<file path="src/rtl/min_receive_fsm.sv">
// rtl/min_receive_fsm.sv - MIN frame receiver: header sync, byte unstuffing, length/CRC/EOF checks.
// Optional CRC32 checking is built only when MIN_RX_CRC_CHECK_EN is defined.
module min_receive_fsm #(
  parameter int N_DATA_BYTE = 4
) (
  input  logic                     i_clk,
  input  logic                     i_rst_n,
  input  logic                     i_en,
  input  logic                     i_valid,
  input  logic [7:0]               i_data,
  output logic                     o_valid,
  output logic [7:0]               o_id,
  output logic [8*N_DATA_BYTE-1:0] o_data,
  output logic                     o_crc_err,
  output logic                     o_frame_err,
  output logic                     o_busy
);

  localparam int PW   = 8 * N_DATA_BYTE;
  localparam int MAXC = (N_DATA_BYTE > 4) ? N_DATA_BYTE : 4;
  localparam int CW   = $clog2(MAXC + 1);

  typedef enum logic [2:0] {
    ST_HDR,
    ST_ID,
    ST_LEN,
    ST_PAYLOAD,
    ST_CRC,
    ST_EOF
  } state_t;

  state_t        state;
  logic [1:0]    aa_cnt;
  logic [CW-1:0] byte_cnt;
  logic          len_bad;
  logic [7:0]    id_q;
  logic [PW-1:0] payload_q;
  logic          accept;
  logic          is_aa;
  logic          crc_good;

  assign accept = i_valid & i_en;
  assign is_aa  = (i_data == 8'hAA);
  assign o_busy = (state != ST_HDR);

`ifdef MIN_RX_CRC_CHECK_EN
  logic [31:0] crc_acc;
  logic [31:0] rx_crc;

  function automatic logic [31:0] crc32_byte(input logic [31:0] c, input logic [7:0] d);
    logic [31:0] r;
    r = c ^ {24'd0, d};
    for (int i = 0; i < 8; i++) begin
      r = r[0] ? ((r >> 1) ^ 32'hEDB88320) : (r >> 1);
    end
    return r;
  endfunction

  assign crc_good = ((crc_acc ^ 32'hFFFFFFFF) == rx_crc);
`else
  assign crc_good = 1'b1;
`endif

  always_ff @(posedge i_clk or negedge i_rst_n) begin
    if (!i_rst_n) begin
      state       <= ST_HDR;
      aa_cnt      <= '0;
      byte_cnt    <= '0;
      len_bad     <= 1'b0;
      id_q        <= '0;
      payload_q   <= '0;
      o_valid     <= 1'b0;
      o_crc_err   <= 1'b0;
      o_frame_err <= 1'b0;
      o_id        <= '0;
      o_data      <= '0;
`ifdef MIN_RX_CRC_CHECK_EN
      crc_acc     <= 32'hFFFFFFFF;
      rx_crc      <= '0;
`endif
    end else begin
      o_valid     <= 1'b0;
      o_crc_err   <= 1'b0;
      o_frame_err <= 1'b0;
      if (accept) begin
        if (state == ST_HDR) begin
          if (!is_aa) begin
            aa_cnt <= '0;
          end else if (aa_cnt == 2'd2) begin
            state    <= ST_ID;
            aa_cnt   <= '0;
            byte_cnt <= '0;
            len_bad  <= 1'b0;
`ifdef MIN_RX_CRC_CHECK_EN
            crc_acc  <= 32'hFFFFFFFF;
`endif
          end else begin
            aa_cnt <= aa_cnt + 2'd1;
          end
        end else if (state == ST_EOF) begin
          if (i_data != 8'h55) begin
            o_frame_err <= 1'b1;
          end else if (crc_good) begin
            o_valid <= 1'b1;
            o_id    <= id_q;
            o_data  <= payload_q;
          end else begin
            o_crc_err <= 1'b1;
          end
          state  <= ST_HDR;
          aa_cnt <= '0;
        end else if (aa_cnt == 2'd2) begin
          // Byte after two raw 0xAA in the body: stuff byte, header restart or corruption.
          aa_cnt <= '0;
          if (is_aa) begin
            state    <= ST_ID;
            byte_cnt <= '0;
            len_bad  <= 1'b0;
`ifdef MIN_RX_CRC_CHECK_EN
            crc_acc  <= 32'hFFFFFFFF;
`endif
          end else if (i_data != 8'h55 || len_bad) begin
            o_frame_err <= 1'b1;
            state       <= ST_HDR;
            len_bad     <= 1'b0;
          end else if (state == ST_CRC && byte_cnt == CW'(4)) begin
            state <= ST_EOF;
          end
        end else begin
          aa_cnt <= is_aa ? aa_cnt + 2'd1 : 2'd0;
          case (state)
            ST_ID: begin
              id_q  <= i_data;
              state <= ST_LEN;
`ifdef MIN_RX_CRC_CHECK_EN
              crc_acc <= crc32_byte(crc_acc, i_data);
`endif
            end
            ST_LEN: begin
              // A bad 0xAA length is held back: it may be the start of a restart header.
              if (len_bad || i_data != 8'(N_DATA_BYTE)) begin
                if (is_aa) begin
                  len_bad <= 1'b1;
                end else begin
                  o_frame_err <= 1'b1;
                  state       <= ST_HDR;
                  len_bad     <= 1'b0;
                  aa_cnt      <= '0;
                end
              end else begin
                state    <= ST_PAYLOAD;
                byte_cnt <= '0;
`ifdef MIN_RX_CRC_CHECK_EN
                crc_acc  <= crc32_byte(crc_acc, i_data);
`endif
              end
            end
            ST_PAYLOAD: begin
              payload_q <= PW'({payload_q, i_data});
`ifdef MIN_RX_CRC_CHECK_EN
              crc_acc   <= crc32_byte(crc_acc, i_data);
`endif
              if (byte_cnt == CW'(N_DATA_BYTE - 1)) begin
                byte_cnt <= '0;
                state    <= ST_CRC;
              end else begin
                byte_cnt <= byte_cnt + CW'(1);
              end
            end
            ST_CRC: begin
`ifdef MIN_RX_CRC_CHECK_EN
              rx_crc <= {rx_crc[23:0], i_data};
`endif
              // If the CRC ends in AA AA, wait for its stuff byte before EOF.
              if (byte_cnt == CW'(3)) begin
                if (is_aa && aa_cnt == 2'd1) begin
                  byte_cnt <= CW'(4);
                end else begin
                  state <= ST_EOF;
                end
              end else begin
                byte_cnt <= byte_cnt + CW'(1);
              end
            end
            default: state <= ST_HDR;
          endcase
        end
      end
    end
  end

endmodule

</file>
<file path="config.mk">
export PLATFORM = asap7
export DESIGN_NAME = min_receive_fsm
export DESIGN_NICKNAME = d
export VERILOG_FILES = /design/src/rtl/min_receive_fsm.sv
export SDC_FILE = /design/constraint.sdc
export NUM_CORES = 1
export LEC_CHECK = 0
export BUFFER_PORTS_ARGS = -buffer_cell BUFx2_ASAP7_75t_R
export CAP_MARGIN = 20
export CORE_MARGIN = 1
export CORE_UTILIZATION = 35
export CORNER = TC
export DETAILED_ROUTE_END_ITERATION = 10
export SLEW_MARGIN = 20
export SYNTH_ARGS = -nofsm -noshare
export SYNTH_HDL_FRONTEND = slang
export SYNTH_SLANG_ARGS = --single-unit
</file>
<file path="constraint.sdc">
# times in ps, capacitances in fF
create_clock -name i_clk -period 670 [get_ports i_clk]
set_clock_uncertainty 15 [all_clocks]
set_input_delay 67 -clock i_clk [delete_from_list [all_inputs] [get_ports i_clk]]
set_output_delay 67 -clock i_clk [all_outputs]
set_load 2 [all_outputs]
</file>
<file path="asap7_excerpts/config.mk">
# From asap7/config.mk (excerpt)
# The design's config.mk overrides what is set with ?=.
export DONT_USE_CELLS          = *x1p*_ASAP7* *xp*_ASAP7*
export DONT_USE_CELLS          += SDF* ICG*
export PLACE_DENSITY ?= 0.60
export MIN_ROUTING_LAYER       ?= M2
export MIN_CLK_ROUTING_LAYER   ?= M4
export MAX_ROUTING_LAYER       ?= M7
</file>
<file path="asap7_excerpts/tech.lef">
# From asap7/lef/asap7_tech_1x_201209.lef (excerpt)
LAYER M1
  TYPE ROUTING ;
  DIRECTION VERTICAL ;
  PITCH 0.036 ;
  WIDTH 0.018 ;
END M1
LAYER M2
  TYPE ROUTING ;
  DIRECTION HORIZONTAL ;
  WIDTH 0.018 ;
  PITCH 0.045 0.036 ;
END M2
LAYER M3
  TYPE ROUTING ;
  DIRECTION VERTICAL ;
  PITCH 0.036 ;
  WIDTH 0.018 ;
END M3
LAYER M4
  TYPE ROUTING ;
  DIRECTION HORIZONTAL ;
  PITCH 0.048 ;
  WIDTH 0.024 ;
END M4
LAYER M5
  TYPE ROUTING ;
  DIRECTION VERTICAL ;
  PITCH 0.048 ;
  WIDTH 0.024 ;
END M5
LAYER M6
  TYPE ROUTING ;
  DIRECTION HORIZONTAL ;
  PITCH 0.064 ;
  WIDTH 0.032 ;
END M6
LAYER M7
  TYPE ROUTING ;
  DIRECTION VERTICAL ;
  PITCH 0.064 ;
  WIDTH 0.032 ;
  TYPE ROUTING ;
  DIRECTION VERTICAL ;
END M7
# From asap7/lef/asap7sc7p5t_28_R_1x_220121a.lef (excerpt)
SITE asap7sc7p5t
  CLASS CORE ;
  SIZE 0.054 BY 0.270 ;
END asap7sc7p5t
</file>
<file path="asap7_excerpts/setRC.tcl">
# From asap7/setRC.tcl (excerpt)
# kohm/um and fF/um, for estimates until the routed wires are extracted.
set_layer_rc -layer M2 -resistance 4.62311E-02 -capacitance 1.84542E-01
set_layer_rc -layer M3 -resistance 3.63251E-02 -capacitance 1.53955E-01
set_layer_rc -layer M4 -resistance 2.03083E-02 -capacitance 1.89434E-01
set_layer_rc -layer M5 -resistance 1.93005E-02 -capacitance 1.71593E-01
set_layer_rc -layer M6 -resistance 1.18619E-02 -capacitance 1.76146E-01
set_layer_rc -layer M7 -resistance 1.25311E-02 -capacitance 1.47030E-01
set_wire_rc -signal -resistance 3.23151E-02 -capacitance 1.73323E-01
set_wire_rc -clock -resistance 5.13971E-02 -capacitance 1.44549E-01
</file>
<file path="asap7_excerpts/cells.lib">
/* An excerpt, not the whole library; the values are those that the flow read. Cells: for some kinds
   of gate, the type with the most total area after synthesis of run 1. Some cells of the worst
   setup path after synthesis of run 1 are included. Delay tables are given for some arcs of that
   path, cut to the rows and columns near its slews and loads. Of an arc's conditions, only those
   that set its delay on the path are kept. All files have the units and conditions of the first.
   Everything else is left out. */
/* asap7/lib/NLDM/asap7sc7p5t_AO_RVT_TT_nldm_211120.lib.gz */
library (asap7sc7p5t_AO_RVT_TT_nldm_211120) {
  delay_model : table_lookup;
  capacitive_load_unit (1,ff);
  leakage_power_unit : "1pW";
  time_unit : "1ps";
  voltage_unit : "1V";
  nom_temperature : 25;
  nom_voltage : 0.7;
  operating_conditions (PVT_0P7V_25C) {
    process : 1;
    temperature : 25;
    voltage : 0.7;
  }
  lu_table_template (delay_template_7x7_x1) {
    variable_1 : input_net_transition;
    variable_2 : total_output_net_capacitance;
  }
  cell (AO32x1_ASAP7_75t_R) {
    area : 0.11664;
    pin (Y) {
      direction : output;
      function : "(A1 * A2 * A3) + (B1 * B2)";
      timing () {
        related_pin : "A3";
        timing_sense : positive_unate;
        timing_type : combinational;
        when : "(A1 * A2 * B1 * !B2)";
        cell_fall (delay_template_7x7_x1) {
          index_1 ("10, 20, 40");
          index_2 ("0.72, 1.44, 2.88");
          values ( \
            "31.2542, 34.6926, 40.4249", \
            "33.9202, 37.3671, 43.119", \
            "39.0819, 42.5311, 48.2796" \
          );
        }
      }
    }
    pin (A1) {
      direction : input;
      capacitance : 0.502399;
      rise_capacitance : 0.498511;
      fall_capacitance : 0.502399;
    }
    pin (A2) {
      direction : input;
      capacitance : 0.416872;
      rise_capacitance : 0.416872;
      fall_capacitance : 0.413182;
    }
    pin (A3) {
      direction : input;
      capacitance : 0.465327;
      rise_capacitance : 0.465327;
      fall_capacitance : 0.461051;
    }
    pin (B1) {
      direction : input;
      capacitance : 0.443051;
      rise_capacitance : 0.443051;
      fall_capacitance : 0.443037;
    }
    pin (B2) {
      direction : input;
      capacitance : 0.401133;
      rise_capacitance : 0.401133;
      fall_capacitance : 0.395474;
    }
  }
  cell (AOI21x1_ASAP7_75t_R) {
    area : 0.11664;
    leakage_power () {
      value : 126.959;
    }
    pin (Y) {
      direction : output;
      function : "(!A1 * !B) + (!A2 * !B)";
    }
    pin (A1) {
      direction : input;
      capacitance : 1.11252;
      rise_capacitance : 1.09883;
      fall_capacitance : 1.11252;
    }
    pin (A2) {
      direction : input;
      capacitance : 0.963289;
      rise_capacitance : 0.963289;
      fall_capacitance : 0.962465;
    }
    pin (B) {
      direction : input;
      capacitance : 1.13437;
      rise_capacitance : 1.13437;
      fall_capacitance : 1.1324;
    }
  }
}
/* asap7/lib/NLDM/asap7sc7p5t_INVBUF_RVT_TT_nldm_220122.lib.gz */
library (asap7sc7p5t_INVBUF_RVT_TT_nldm_211120) {
  lu_table_template (delay_template_7x7_x1) {
    variable_1 : input_net_transition;
    variable_2 : total_output_net_capacitance;
  }
  cell (BUFx2_ASAP7_75t_R) {
    area : 0.0729;
    pin (Y) {
      direction : output;
      function : "A";
      timing () {
        related_pin : "A";
        timing_sense : positive_unate;
        timing_type : combinational;
        cell_fall (delay_template_7x7_x1) {
          index_1 ("10, 20");
          index_2 ("2.88, 5.76");
          values ( \
            "23.2247, 28.4881", \
            "26.8191, 32.0155" \
          );
        }
      }
    }
    pin (A) {
      direction : input;
      capacitance : 0.534279;
      rise_capacitance : 0.534279;
      fall_capacitance : 0.53423;
    }
  }
  cell (INVx1_ASAP7_75t_R) {
    area : 0.04374;
    pin (Y) {
      direction : output;
      function : "!A";
      timing () {
        related_pin : "A";
        timing_sense : negative_unate;
        timing_type : combinational;
        cell_fall (delay_template_7x7_x1) {
          index_1 ("20, 40, 80");
          index_2 ("2.88, 5.76, 11.52");
          values ( \
            "18.4017, 27.697, 46.399", \
            "24.5832, 35.049, 53.655", \
            "33.1966, 47.1425, 68.0362" \
          );
        }
      }
    }
    pin (A) {
      direction : input;
      capacitance : 0.619928;
      rise_capacitance : 0.619928;
      fall_capacitance : 0.619647;
    }
  }
}
/* asap7/lib/NLDM/asap7sc7p5t_OA_RVT_TT_nldm_211120.lib.gz */
library (asap7sc7p5t_OA_RVT_TT_nldm_211120) {
  cell (OA21x2_ASAP7_75t_R) {
    area : 0.10206;
    leakage_power () {
      value : 177.822;
    }
    pin (Y) {
      direction : output;
      function : "(A1 * B) + (A2 * B)";
    }
    pin (A1) {
      direction : input;
      capacitance : 0.554684;
      rise_capacitance : 0.547145;
      fall_capacitance : 0.554684;
    }
    pin (A2) {
      direction : input;
      capacitance : 0.584891;
      rise_capacitance : 0.583924;
      fall_capacitance : 0.584891;
    }
    pin (B) {
      direction : input;
      capacitance : 0.572654;
      rise_capacitance : 0.572654;
      fall_capacitance : 0.565111;
    }
  }
}
/* asap7/lib/NLDM/asap7sc7p5t_SEQ_RVT_TT_nldm_220123.lib */
library (asap7sc7p5t_SEQ_RVT_TT_nldm_220123) {
  cell (DFFASRHQNx1_ASAP7_75t_R) {
    area : 0.37908;
    leakage_power () {
      value : 288.555;
    }
    pin (QN) {
      direction : output;
      function : "IQN";
    }
    pin (CLK) {
      direction : input;
      capacitance : 0.462899;
      rise_capacitance : 0.462899;
      fall_capacitance : 0.461096;
    }
    pin (D) {
      direction : input;
      capacitance : 0.561679;
      rise_capacitance : 0.561679;
      fall_capacitance : 0.558755;
    }
    pin (RESETN) {
      direction : input;
      capacitance : 0.73979;
      rise_capacitance : 0.73979;
      fall_capacitance : 0.737324;
    }
    pin (SETN) {
      direction : input;
      capacitance : 1.07945;
      rise_capacitance : 1.07724;
      fall_capacitance : 1.07945;
    }
    ff (IQN,IQNN) {
      clear : "!SETN";
      clocked_on : "CLK";
      next_state : "!D";
      preset : "!RESETN";
    }
  }
}
/* asap7/lib/NLDM/asap7sc7p5t_SIMPLE_RVT_TT_nldm_211120.lib.gz */
library (asap7sc7p5t_SIMPLE_RVT_TT_nldm_211120) {
  lu_table_template (delay_template_7x7_x1) {
    variable_1 : input_net_transition;
    variable_2 : total_output_net_capacitance;
  }
  cell (NAND2x1_ASAP7_75t_R) {
    area : 0.08748;
    leakage_power () {
      value : 91.2355;
    }
    pin (Y) {
      direction : output;
      function : "(!A) + (!B)";
      timing () {
        related_pin : "B";
        timing_sense : negative_unate;
        timing_type : combinational;
        cell_rise (delay_template_7x7_x1) {
          index_1 ("10, 20");
          index_2 ("0.72, 1.44, 2.88");
          values ( \
            "10.162, 13.1686, 19.0423", \
            "13.3084, 16.7799, 22.6515" \
          );
        }
      }
    }
    pin (A) {
      direction : input;
      capacitance : 0.990183;
      rise_capacitance : 0.990183;
      fall_capacitance : 0.953971;
    }
    pin (B) {
      direction : input;
      capacitance : 0.990331;
      rise_capacitance : 0.988843;
      fall_capacitance : 0.990331;
    }
  }
  cell (OR3x1_ASAP7_75t_R) {
    area : 0.08748;
    pin (Y) {
      direction : output;
      function : "(A) + (B) + (C)";
      timing () {
        related_pin : "C";
        timing_sense : positive_unate;
        timing_type : combinational;
        cell_fall (delay_template_7x7_x1) {
          index_1 ("10, 20, 40");
          index_2 ("0.72, 1.44, 2.88");
          values ( \
            "29.074, 32.6708, 38.621", \
            "31.1625, 34.7543, 40.6799", \
            "34.8504, 38.4776, 44.4442" \
          );
        }
      }
    }
    pin (A) {
      direction : input;
      capacitance : 0.591509;
      rise_capacitance : 0.591509;
      fall_capacitance : 0.589412;
    }
    pin (B) {
      direction : input;
      capacitance : 0.553062;
      rise_capacitance : 0.541743;
      fall_capacitance : 0.553062;
    }
    pin (C) {
      direction : input;
      capacitance : 0.553348;
      rise_capacitance : 0.540973;
      fall_capacitance : 0.553348;
    }
  }
}
</file>
# == Use of the excerpt's cells after synthesis of run 1 ==
# synth_cell_usage
lib_cell,n,total_area_um2
DFFASRHQNx1,91,34.496
OA21x2,44,4.491
NAND2x1,47,4.112
AOI21x1,25,2.916
INVx1,57,2.493
BUFx2,17,1.239
OR3x1,9,0.787
AO32x1,5,0.583
types not in the excerpt (21),121,11.635
total,416,62.752

# == Slew, load and delay along the worst setup path after synthesis of run 1 ==
# OpenSTA, ideal clock, no wires.
# synth_launch
path_type,flip-flop to flip-flop
launch_clk_at_ps,0.0
# synth_arcs
lib_cell,pins,edges,input_slew_ps,fanout,load_cap_fF,cell_delay_ps
DFFASRHQNx1,CLK -> QN,rise -> rise,0.0,7,4.30,70.2
INVx1,A -> Y,rise -> fall,51.1,5,2.96,27.3
OR3x1,C -> Y,fall -> fall,30.9,1,0.53,32.2
BUFx2,A -> Y,fall -> fall,11.1,8,5.66,28.7
AO32x1,A3 -> Y,fall -> fall,23.3,1,0.39,33.2
OA211x2,B -> Y,fall -> fall,9.8,3,2.07,38.5
NAND2x1,B -> Y,fall -> rise,17.7,3,2.05,18.5
AO221x1,B1 -> Y,rise -> rise,26.6,1,0.56,28.7
# synth_capture
arrival_time_ps,277.3
t_required_ps,633.7
slack_ps,356.4

==> metrics.txt, run 1 <==
Synth Flop Type DFFASRHQNx1; final setup fails 0; port buffer count 54; final WL 1.14 mm; pwr/cell area ~5800 mW/mm2; Starting Density 35.6%; Clock Latency Late Sink roughly 65 ps; vias in the first global route 3752; first-pass GRT wire length 1.88 mm; Distinct cells, synth 29; Setup crit end kind flop; CTS clock-pin slew for the worst setup and hold paths around 27 ps; critical path class reg -> reg; Hold Violations, Final 0; synthesized area per cell 0.151 um2; Final Util between 40% and 50%; core area about 180 um2; most common cell in the netlist DFFASRHQNx1; DRC violations left 0; RSZ-0062 raised after global routing no; area grow syn2layout 18.6%; worst-path fanout max 47; Max Slew Vio Count 0; WL per Instance between 1.5 and 2 um; Hold WC Path Type in -> async; Cell Area, Synth 62.8 um2; CTS tree done; total global routing track utilization 6.00%; CTS buffer count 9; Area contributors post-synth DFFASRHQNx1 (55%), OA21x2 (7.2%), NAND2x1 (6.6%), AOI21x1 (4.6%), AND2x2 (4.5%); cell row count a little under 50; pin count of the biggest net entering global routing 60; outcome finished clean; htree depth 3; layout cell share with drive strength beyond 1 between 20% and 30%; Longest Clk Path Bufs 2; io pins 56; max-cap viol count 0; Filler Cells Inserted 901; crit path launch type flop; grt ovf 0; 1st-pass router iterations 2; Die Ht around 15 um; # clock sinks 91; postcts setup bufs 0; YS warnings 1; Tmin final about 370 ps; Seq/Total Area, Yosys 55.0%; Chip Width ~15 um; Synth top cells by count DFFASRHQNx1 (91), INVx1 (57), NAND2x1 (47); PostCTS Resize Cnt 0; Max Clock Freq 2700 MHz; dpl hpwl slightly above 800 um; Tot Pwr approximately 0.00043 W; Root Driver BUFx4; maximum VDD drop between 1 and 1.5 mV; Final ANT Viol Nets 0; gpl congestion 0.520; Gate Count Post-Synth 416; crit share post-route a little under three fifths; largest area contributor in the netlist DFFASRHQNx1; Yosys reg bits 91; crit path DAT between 400 and 500 ps; DR iter-0 viols between 100 and 150; Leak Pwr 54.3 nW; die area around 240 um2; Yosys top cell area share ~55%; CP required 701 ps; routed vias ~4000; worst slew pin tran ~200 ps; ys async rst share 100%; routed vias/inst 6.19; nets around 570; Antenna Cells 0; setup_tns 0 ps; Slew HR 38.7%
[flip-flops by register name (all words and copies together), names as in the netlist]
signal / flops
state: 3
aa_cnt: 2
len_bad: 1
o_frame_err: 1
o_id: 8
id_q: 8
o_data: 32
o_valid: 1
payload_q: 32
byte_cnt: 3
[through the flow]
stage / instances / instance area, um2 / setup WS, ps / hold slack [ps]
floorplan: 506 / 66.7 / 356 / 30.8
global placement: 643 / 72.4 / 322 / 44.9
detailed placement: 645 / 72.7 / 313 / 45.3
CTS: 662 / 74.4 / 310 / 8.86
global route: 662 / 74.4 / 292 / 6.45
finish: 662 / 74.4 / 300 / 8.05
[final cells by class]
type                       instances  area [um2]  share of cell area (%)
tie                               92        4.02                    5.41
tap                               98        2.86                    3.84
multi-input combinational        247        24.3                    32.6
inverter                          57        2.49                    3.35
clock buffer                      12        1.34                    1.80
sequential                        91        34.5                    46.3
timing repair buffer              61        4.67                    6.27
clock inverter                     4       0.292                   0.392
[logic make-up (layout without fill, tap and decap cells)]
family	count (synthesis)	in the layout	synth area share, %
AOI/OAI and AO/OA	106	106	18.0
buffers and inverters	76	134	6.23
DFF	91	91	55.0
other	2	92	0.139
and+or+nand+nor	141	141	20.7
[metal layers]
metal | vias up | track usage, % | routed length (um)
M1 | 1551 | - | -
M2 | 2309 | 14.0 | 456
M3 | 199 | 11.7 | 561
M6 | 0 | 0 | 0
M5 | 0 | 1.85 | 34
M4 | 42 | 1.84 | 85
M7 | - | 0 | 0
[what timing repair did]
action,in CTS,in global routing
endpoints found under the hold margin,28,0
hold buffers,1,0
endpoints found under the setup margin,0,0
[critical path, stage by stage, from the launching register on]
cell and delay [ps]:
DFFASRHQNx1 84, INVx1 35, AND3x1 47, AND4x1 40
BUFx3 64, OA21x2 45
[placed cells by master, fill, tap and decap left out, types with 3 or more instances in the layout]
cell         instances
OAI21x1              3
AND5x1               3
OA211x2              3
BUFx4                9
NAND3x1              3
OR4x1                3
AO21x1              22
INVx1               57
OA21x2              44
BUFx2               55
NOR2x1              21
AND3x1              10
NAND2x1             47
DFFASRHQNx1         91
AOI21x1             25
AND4x1               6
TIEHIx1             91
BUFx3                5
AND2x2              32
INVx3                4
OR3x1                9
AO32x1               5
[power breakdown]
group	switching [W]	internal (W)	leakage [nW]
combinational	0.0000604	0.0000560	37.6
sequential	0.0000432	0.000180	14.8
clock	0.0000533	0.0000381	1.93
[final timing paths]
kind,end,slack [ps],startpoint,cells after the start
min,o_data[24],8,i_rst_n,2
min in group i_clk,payload_q[7],12,i_data[7],2
max in group asynchronous,o_data[19],492,i_rst_n,3
max reg2reg,o_id[6],300,state[2],5
min reg2reg,payload_q[30],44,payload_q[30],1
max,o_id[6],300,state[2],5
Note: power is estimated with default switching activity, not from simulation.
==> run 2, diff against run 1 <==
==> constraint.sdc (replaced) <==
# times in ps, capacitances in fF
create_clock -name i_clk -period 320 [get_ports i_clk]
set_clock_uncertainty 15 [all_clocks]
set_input_delay 32 -clock i_clk [delete_from_list [all_inputs] [get_ports i_clk]]
set_output_delay 32 -clock i_clk [all_outputs]
set_load 2 [all_outputs]
==> run 2 against run 1 <==
Net effect:
- non-clock buffer count is 31 higher
- largest cell class unchanged
- setup slack worse by 290 ps
- highest routed layer unchanged
- sequential cell count did not move
==> metrics.txt, run 2 (synthesis results as in run 1) <==
setup_tns 0 ps (unchanged); Leak Pwr 57.8 nW (was 54.3 nW); crit share post-route 95.5% (was 55.3%); Filler Cells Inserted 893 (was 901); worst slew pin tran 163 ps (was 196 ps); leading registers by flop count o_data x32, payload_q x32 (unchanged); htree depth 3 (unchanged); reg-to-reg setup timing slack 14 ps (was 300 ps); gpl congestion 0.514 (was 0.520); DRC violations left 0 (unchanged); Chip Width 15.4 um (unchanged); layout cell share with drive strength beyond 1 32.3% (was 28.5%); PostCTS Resize Cnt 0 (unchanged); port buffer count 54 (unchanged); Clock Latency Late Sink 65 ps (about the same); slowest stage cell, crit path DFFASRHQNx1 (unchanged); DR iter-0 viols 94 (was 141); Placement Cell Area 73.7 um2 (was 72.7 um2); Int Power 0.000593 W (was 0.000274 W); nets 602 (was 571); crit path DAT 338 ps (was 402 ps); final setup margin 14.3 ps (was 300 ps); final WL 1.21 mm (was 1.14 mm); Flop pwr share 49.7% (was 51.8%); area grow syn2layout 22.8% (was 18.6%); Starting Density 35.6% (unchanged); core area 176 um2 (unchanged); pwr/cell area 12100 mW/mm2 (was 5790 mW/mm2); routed vias 4195 (was 4101); io pins 56 (unchanged); Final Util 43.7% (was 42.2%); Antenna Cells 0 (unchanged); Hold WC Path Type in -> async (unchanged); CP top delay family flip-flops (was buffers and inverters); most frequent cells in the layout DFFASRHQNx1 (91), TIEHIx1 (91), BUFx2 (78) (was DFFASRHQNx1 (91), TIEHIx1 (91), INVx1 (57)); dpl hpwl 867 um (was 826 um); WL per Instance 1.74 um (was 1.72 um); crit path launch type flop (unchanged); Die Ht 15.4 um (unchanged); outcome finished clean (unchanged); CP required 353 ps (was 701 ps); Setup crit end kind flop (unchanged); cell row count 49 (unchanged); RSZ-0062 raised after global routing no (unchanged); critical path's largest stage delay 74 ps (was 84 ps); Sw Ratio 36.2% (was 36.4%); maximum VDD drop 3.02 mV (was 1.47 mV); vias in the first global route 4116 (was 3752); CTS tree done (unchanged); Max Slew Vio Count 0 (unchanged); Min Hold Slack 3.06 ps (was 8.05 ps); Tmin final 306 ps (was 370 ps); Root Driver BUFx4 (unchanged); Reg area 34.5 um2 (unchanged); die area 237 um2 (unchanged); setup slack at placement 15.0 ps (was 313 ps); Net Sw Power 0.000337 W (was 0.000157 W); clock share of power 21.1% (was 21.2%); total global routing track utilization 6.44% (was 6.00%); routed vias/inst 6.05 (was 6.19); worst-path fanout max 47 (unchanged); pin count of the biggest net entering global routing 48 (was 60); grt ovf 0 (unchanged); crit path buf inv count 2 (unchanged); Max Clock Freq 3270 MHz (was 2700 MHz); CTS buffer count 9 (unchanged); Final ANT Viol Nets 0 (unchanged); Multi-input gate area 24.3 um2 (unchanged); Longest Clk Path Bufs 2 (unchanged); combinational cell fraction of total power 29.2% (was 27.0%); 1st-pass router iterations 4 (was 2); critical path class reg -> reg (unchanged); final setup fails 0 (unchanged); Slew HR 48.9% (was 38.7%); max-cap viol count 0 (unchanged); RR Endpoint o_data[22] (was o_id[6]); first-pass GRT wire length 2.02 mm (was 1.88 mm); Hold Violations, Final 0 (unchanged); Design Area, Final 77.1 um2 (was 74.4 um2); crit-path cells BUFx3 > AND3x1 > AND4x1 > BUFx6f > OA21x2 (was INVx1 > AND3x1 > AND4x1 > BUFx3 > OA21x2); FF-to-FF path depth 5 (unchanged); FF-to-FF Start state[1] (was state[2]); # clock sinks 91 (unchanged); CTS clock-pin slew for the worst setup and hold paths 27 ps (about the same)
[run 2: cell type report]
cell class,instances,share of cell area [%]
Multi-Input combinational cell,247,31.5
Inverter,57,3.24
Sequential cell,91,44.8
Clock buffer,13,1.87
Clock inverter,3,0.322
Timing Repair Buffer,92,9.39
Tap cell,98,3.71
Tie cell,92,5.22
[run 2: metal layers]
metal / routed length (um) / global-route usage (%) / share of wire [%]
M2: 472 / 13.9 / 39
M6: 0 / 0 / 0
M4: 81 / 2.64 / 6.7
M3: 632 / 13.5 / 52
M5: 22 / 1.29 / 1.8
M7: 0 / 0 / 0
[run 2: power by group through the flow]
stage / Sequential [W] / Combinational (W) / Clock, W
2_1_floorplan: 0.000461 / 0.000212 / 0
3_3_place_gp: 0.000471 / 0.000263 / 0
3_5_place_dp: 0.000473 / 0.000265 / 0
4_1_cts: 0.000464 / 0.000271 / 0.000202
5_1_grt: 0.000470 / 0.000286 / 0.000211
6_report: 0.000462 / 0.000271 / 0.000197
[run 2: repair_timing]
| item | 4_1_cts | 5_1_grt |
|---|---|---|
| endpoints found under the hold margin | 53 | 0 |
| hold buffers | 23 | 0 |
| setup buffers | 0 | 0 |
[run 2: tightest hold or removal path, stage by stage]
cell and delay (ps):
BUFx2 13, BUFx2 16, BUFx3 20, BUFx6f 36
[run 2: worst max path at each step]
stage,startpoint,end,cells after the start
6_report,state[1],o_data[22],5
4_1_cts,state[1],o_busy,4
3_5_place_dp,i_data[4],state[1],7
3_3_place_gp,i_data[4],state[1],7
5_1_grt,state[1],o_busy,4
2_1_floorplan,state[1],state[1],7
[run 2: through the flow]
step	power [W]	instances
final	0.000930	693
after global routing	0.000966	693
after CTS	0.000937	693
after detailed placement	0.000737	654
after global placement	0.000734	654
after floorplan	0.000673	506
==> run 3, diff against run 2 <==
--- a/config.mk
+++ b/config.mk
@@ -7,10 +7,13 @@
 export LEC_CHECK = 0
 export BUFFER_PORTS_ARGS = -buffer_cell BUFx2_ASAP7_75t_R
 export CAP_MARGIN = 20
+export CELL_PAD_IN_SITES_DETAIL_PLACEMENT = 1
+export CELL_PAD_IN_SITES_GLOBAL_PLACEMENT = 2
 export CORE_MARGIN = 1
 export CORE_UTILIZATION = 35
 export CORNER = TC
 export DETAILED_ROUTE_END_ITERATION = 10
+export PLACE_DENSITY_LB_ADDON = 0.1
 export SLEW_MARGIN = 20
 export SYNTH_ARGS = -nofsm -noshare
 export SYNTH_HDL_FRONTEND = slang
==> run 3 against run 2 <==
Net effect:
- die area unchanged
- critical path depth unchanged
- sequential power about the same
- first-iteration DRC count decreased by 11%
- combinational power about the same
- routed wire length increased by 3.1%
- sequential cell count unchanged
- register-to-register slack got worse by 4 ps
- fmax decreased by 1.2%
- sequential share of layout area increased by 0.059 points
- final cell count decreased by 0.14%
- clock-buffer cell count decreased by 2
- critical path type unchanged
- highest routed layer unchanged
==> metrics.txt, run 3 (synthesis results as in run 1) <==
outcome finished clean (unchanged); RSZ-0062 raised after global routing no (unchanged); crit-path cells BUFx3 > AND3x1 > AND4x1 > BUFx6f > OA21x2 (unchanged); vias in the first global route 4163 (was 4116); routed vias 4161 (was 4195); Tmin final 309 ps (was 306 ps); hold path start i_data[0]; DRC violations left 0 (unchanged); leading registers by flop count o_data x32, payload_q x32 (unchanged); cell row count 49 (unchanged); crit share post-route 96.7% (was 95.5%); most frequent cells in the layout DFFASRHQNx1 (91), TIEHIx1 (91), BUFx2 (78) (unchanged); total global routing track utilization 6.68% (was 6.44%); setup_tns 0 ps (unchanged); CTS buffer count 9 (unchanged); crit path launch type flop (unchanged); pwr/cell area 12000 mW/mm2 (was 12100 mW/mm2); critical path class reg -> reg (unchanged); routed vias/inst 6.01 (was 6.05); WL per Instance 1.80 um (was 1.74 um); Slew HR 40.4% (was 48.9%); Die Ht 15.4 um (unchanged); post-placement cell count 652 (was 654); critical path's largest stage delay 71 ps (was 74 ps); Crit. Startpoint state[1] (unchanged); first-pass GRT wire length 2.07 mm (was 2.02 mm); Final ANT Viol Nets 0 (unchanged); CP top delay family simple AND/OR/NAND/NOR gates (was flip-flops); post-route insts no fill 692 (was 693); # clock sinks 91 (unchanged); Hold WC Path Type in -> reg (was in -> async); worst slew pin tran 191 ps (was 163 ps); 1st-pass router iterations 3 (was 4); crit path to o_data[28] (was o_data[22]); maximum VDD drop 2.72 mV (was 3.02 mV); DR iter-0 viols 84 (was 94); setup slack at placement 13.8 ps (was 15.0 ps); die area 237 um2 (unchanged); Max Clock Freq 3230 MHz (was 3270 MHz); final setup margin 10.6 ps (was 14.3 ps); FF-to-FF Start state[1] (unchanged); dpl hpwl 875 um (was 867 um); CTS tree done (unchanged); pin count of the biggest net entering global routing 53 (was 48); layout cell share with drive strength beyond 1 32.3% (about the same); Levels on crit path 5 (unchanged); Design Area, Final 77.0 um2 (was 77.1 um2); area grow syn2layout 22.6% (was 22.8%); io pins 56 (unchanged); FF-to-FF path depth 5 (unchanged); gpl congestion 0.530 (was 0.514); crit path DAT 343 ps (was 338 ps); reg-to-reg setup timing slack 11 ps (was 14 ps); Leak Pwr 57.5 nW (was 57.8 nW); DRT M2 WL 530 um (was 472 um); postcts setup bufs 0 (unchanged); final setup fails 0 (unchanged); core area 176 um2 (unchanged); Max Slew Vio Count 0 (unchanged); crit path buf inv count 2 (unchanged); htree depth 3 (unchanged); Setup crit end kind flop (unchanged); Antenna Cells 0 (unchanged); grt ovf 0 (unchanged); slowest stage cell, crit path DFFASRHQNx1 (unchanged); Final Util 43.6% (was 43.7%); Routed M4 length 59 um (was 81 um); max-cap viol count 0 (unchanged); M3 wire length 626 um (was 632 um); Chip Width 15.4 um (unchanged); Root Driver BUFx4 (unchanged); Clock Latency Late Sink 66 ps (was 65 ps); CP required 353 ps (about the same); final WL 1.25 mm (was 1.21 mm); worst-path fanout max 52 (was 47); Starting Density 35.6% (unchanged); Hold Violations, Final 0 (unchanged); Longest Clk Path Bufs 2 (unchanged); nets 601 (was 602); RR Endpoint o_data[28] (was o_data[22]); Placement Cell Area 73.5 um2 (was 73.7 um2); CTS clock-pin slew for the worst setup and hold paths 29 ps (was 27 ps); port buffer count 54 (unchanged)
-- run 3: repair_timing --
action	in CTS	in global routing
gates resized for setup	0	1
hold endpoints to repair	59	0
setup endpoints to repair	0	6
hold buffers	24	0
-- run 3: through the flow --
| stage | hold WS [ps] | power, W |
|---|---|---|
| 2_1_floorplan | -4.16 | 0.000673 |
| 3_3_place_gp | 40.4 | 0.000736 |
| 3_5_place_dp | 42.1 | 0.000738 |
| 4_1_cts | 5.00 | 0.000934 |
| 5_1_grt | 1.96 | 0.000966 |
| 6_report | 7.60 | 0.000926 |
-- run 3: metal layers --
metal / vias to the layer above / part of all wire, % / global-route usage [%]
M3: 134 / 50 / 13.5
M2: 2376 / 43 / 15.2
M4: 40 / 4.7 / 2.04
M7: - / 0 / 0
M5: 0 / 2.5 / 1.85
M6: 0 / 0 / 0
M1: 1611 / - / -
-- run 3: final cells by class --
cell class                      instances  area, um2
Sequential cell                        91       34.5
Clock buffer                           11       1.20
Multi-Input combinational cell        247       24.3
Inverter                               57       2.49
Tap cell                               98       2.86
Tie cell                               92       4.02
Fill cell                            1144       99.5
Clock inverter                          5      0.437
Timing Repair Buffer                   91       7.13
-- run 3: tightest hold or removal path, stage by stage --
cell	delay [ps]
BUFx2	15
BUFx2	18
BUFx3	20
AO21x1	22
-- run 3: where the power goes --
| group | switching [W] | total (W) | leakage (nW) | internal [W] |
|---|---|---|---|---|
| clock | 0.000119 | 0.000194 | 1.96 | 0.0000747 |
| combinational | 0.000138 | 0.000269 | 40.8 | 0.000131 |
| sequential | 0.0000859 | 0.000462 | 14.8 | 0.000376 |
-- run 3: how the worst min path moves through the flow --
stage                   endpoint  slack [ps]  cells past startpoint
CTS                 payload_q[3]           5                      4
finish                   id_q[0]           8                      4
floorplan              aa_cnt[0]          -4                      0
global placement      o_data[25]          40                      1
global route        payload_q[3]           2                      4
detailed placement    o_data[25]          42                      1
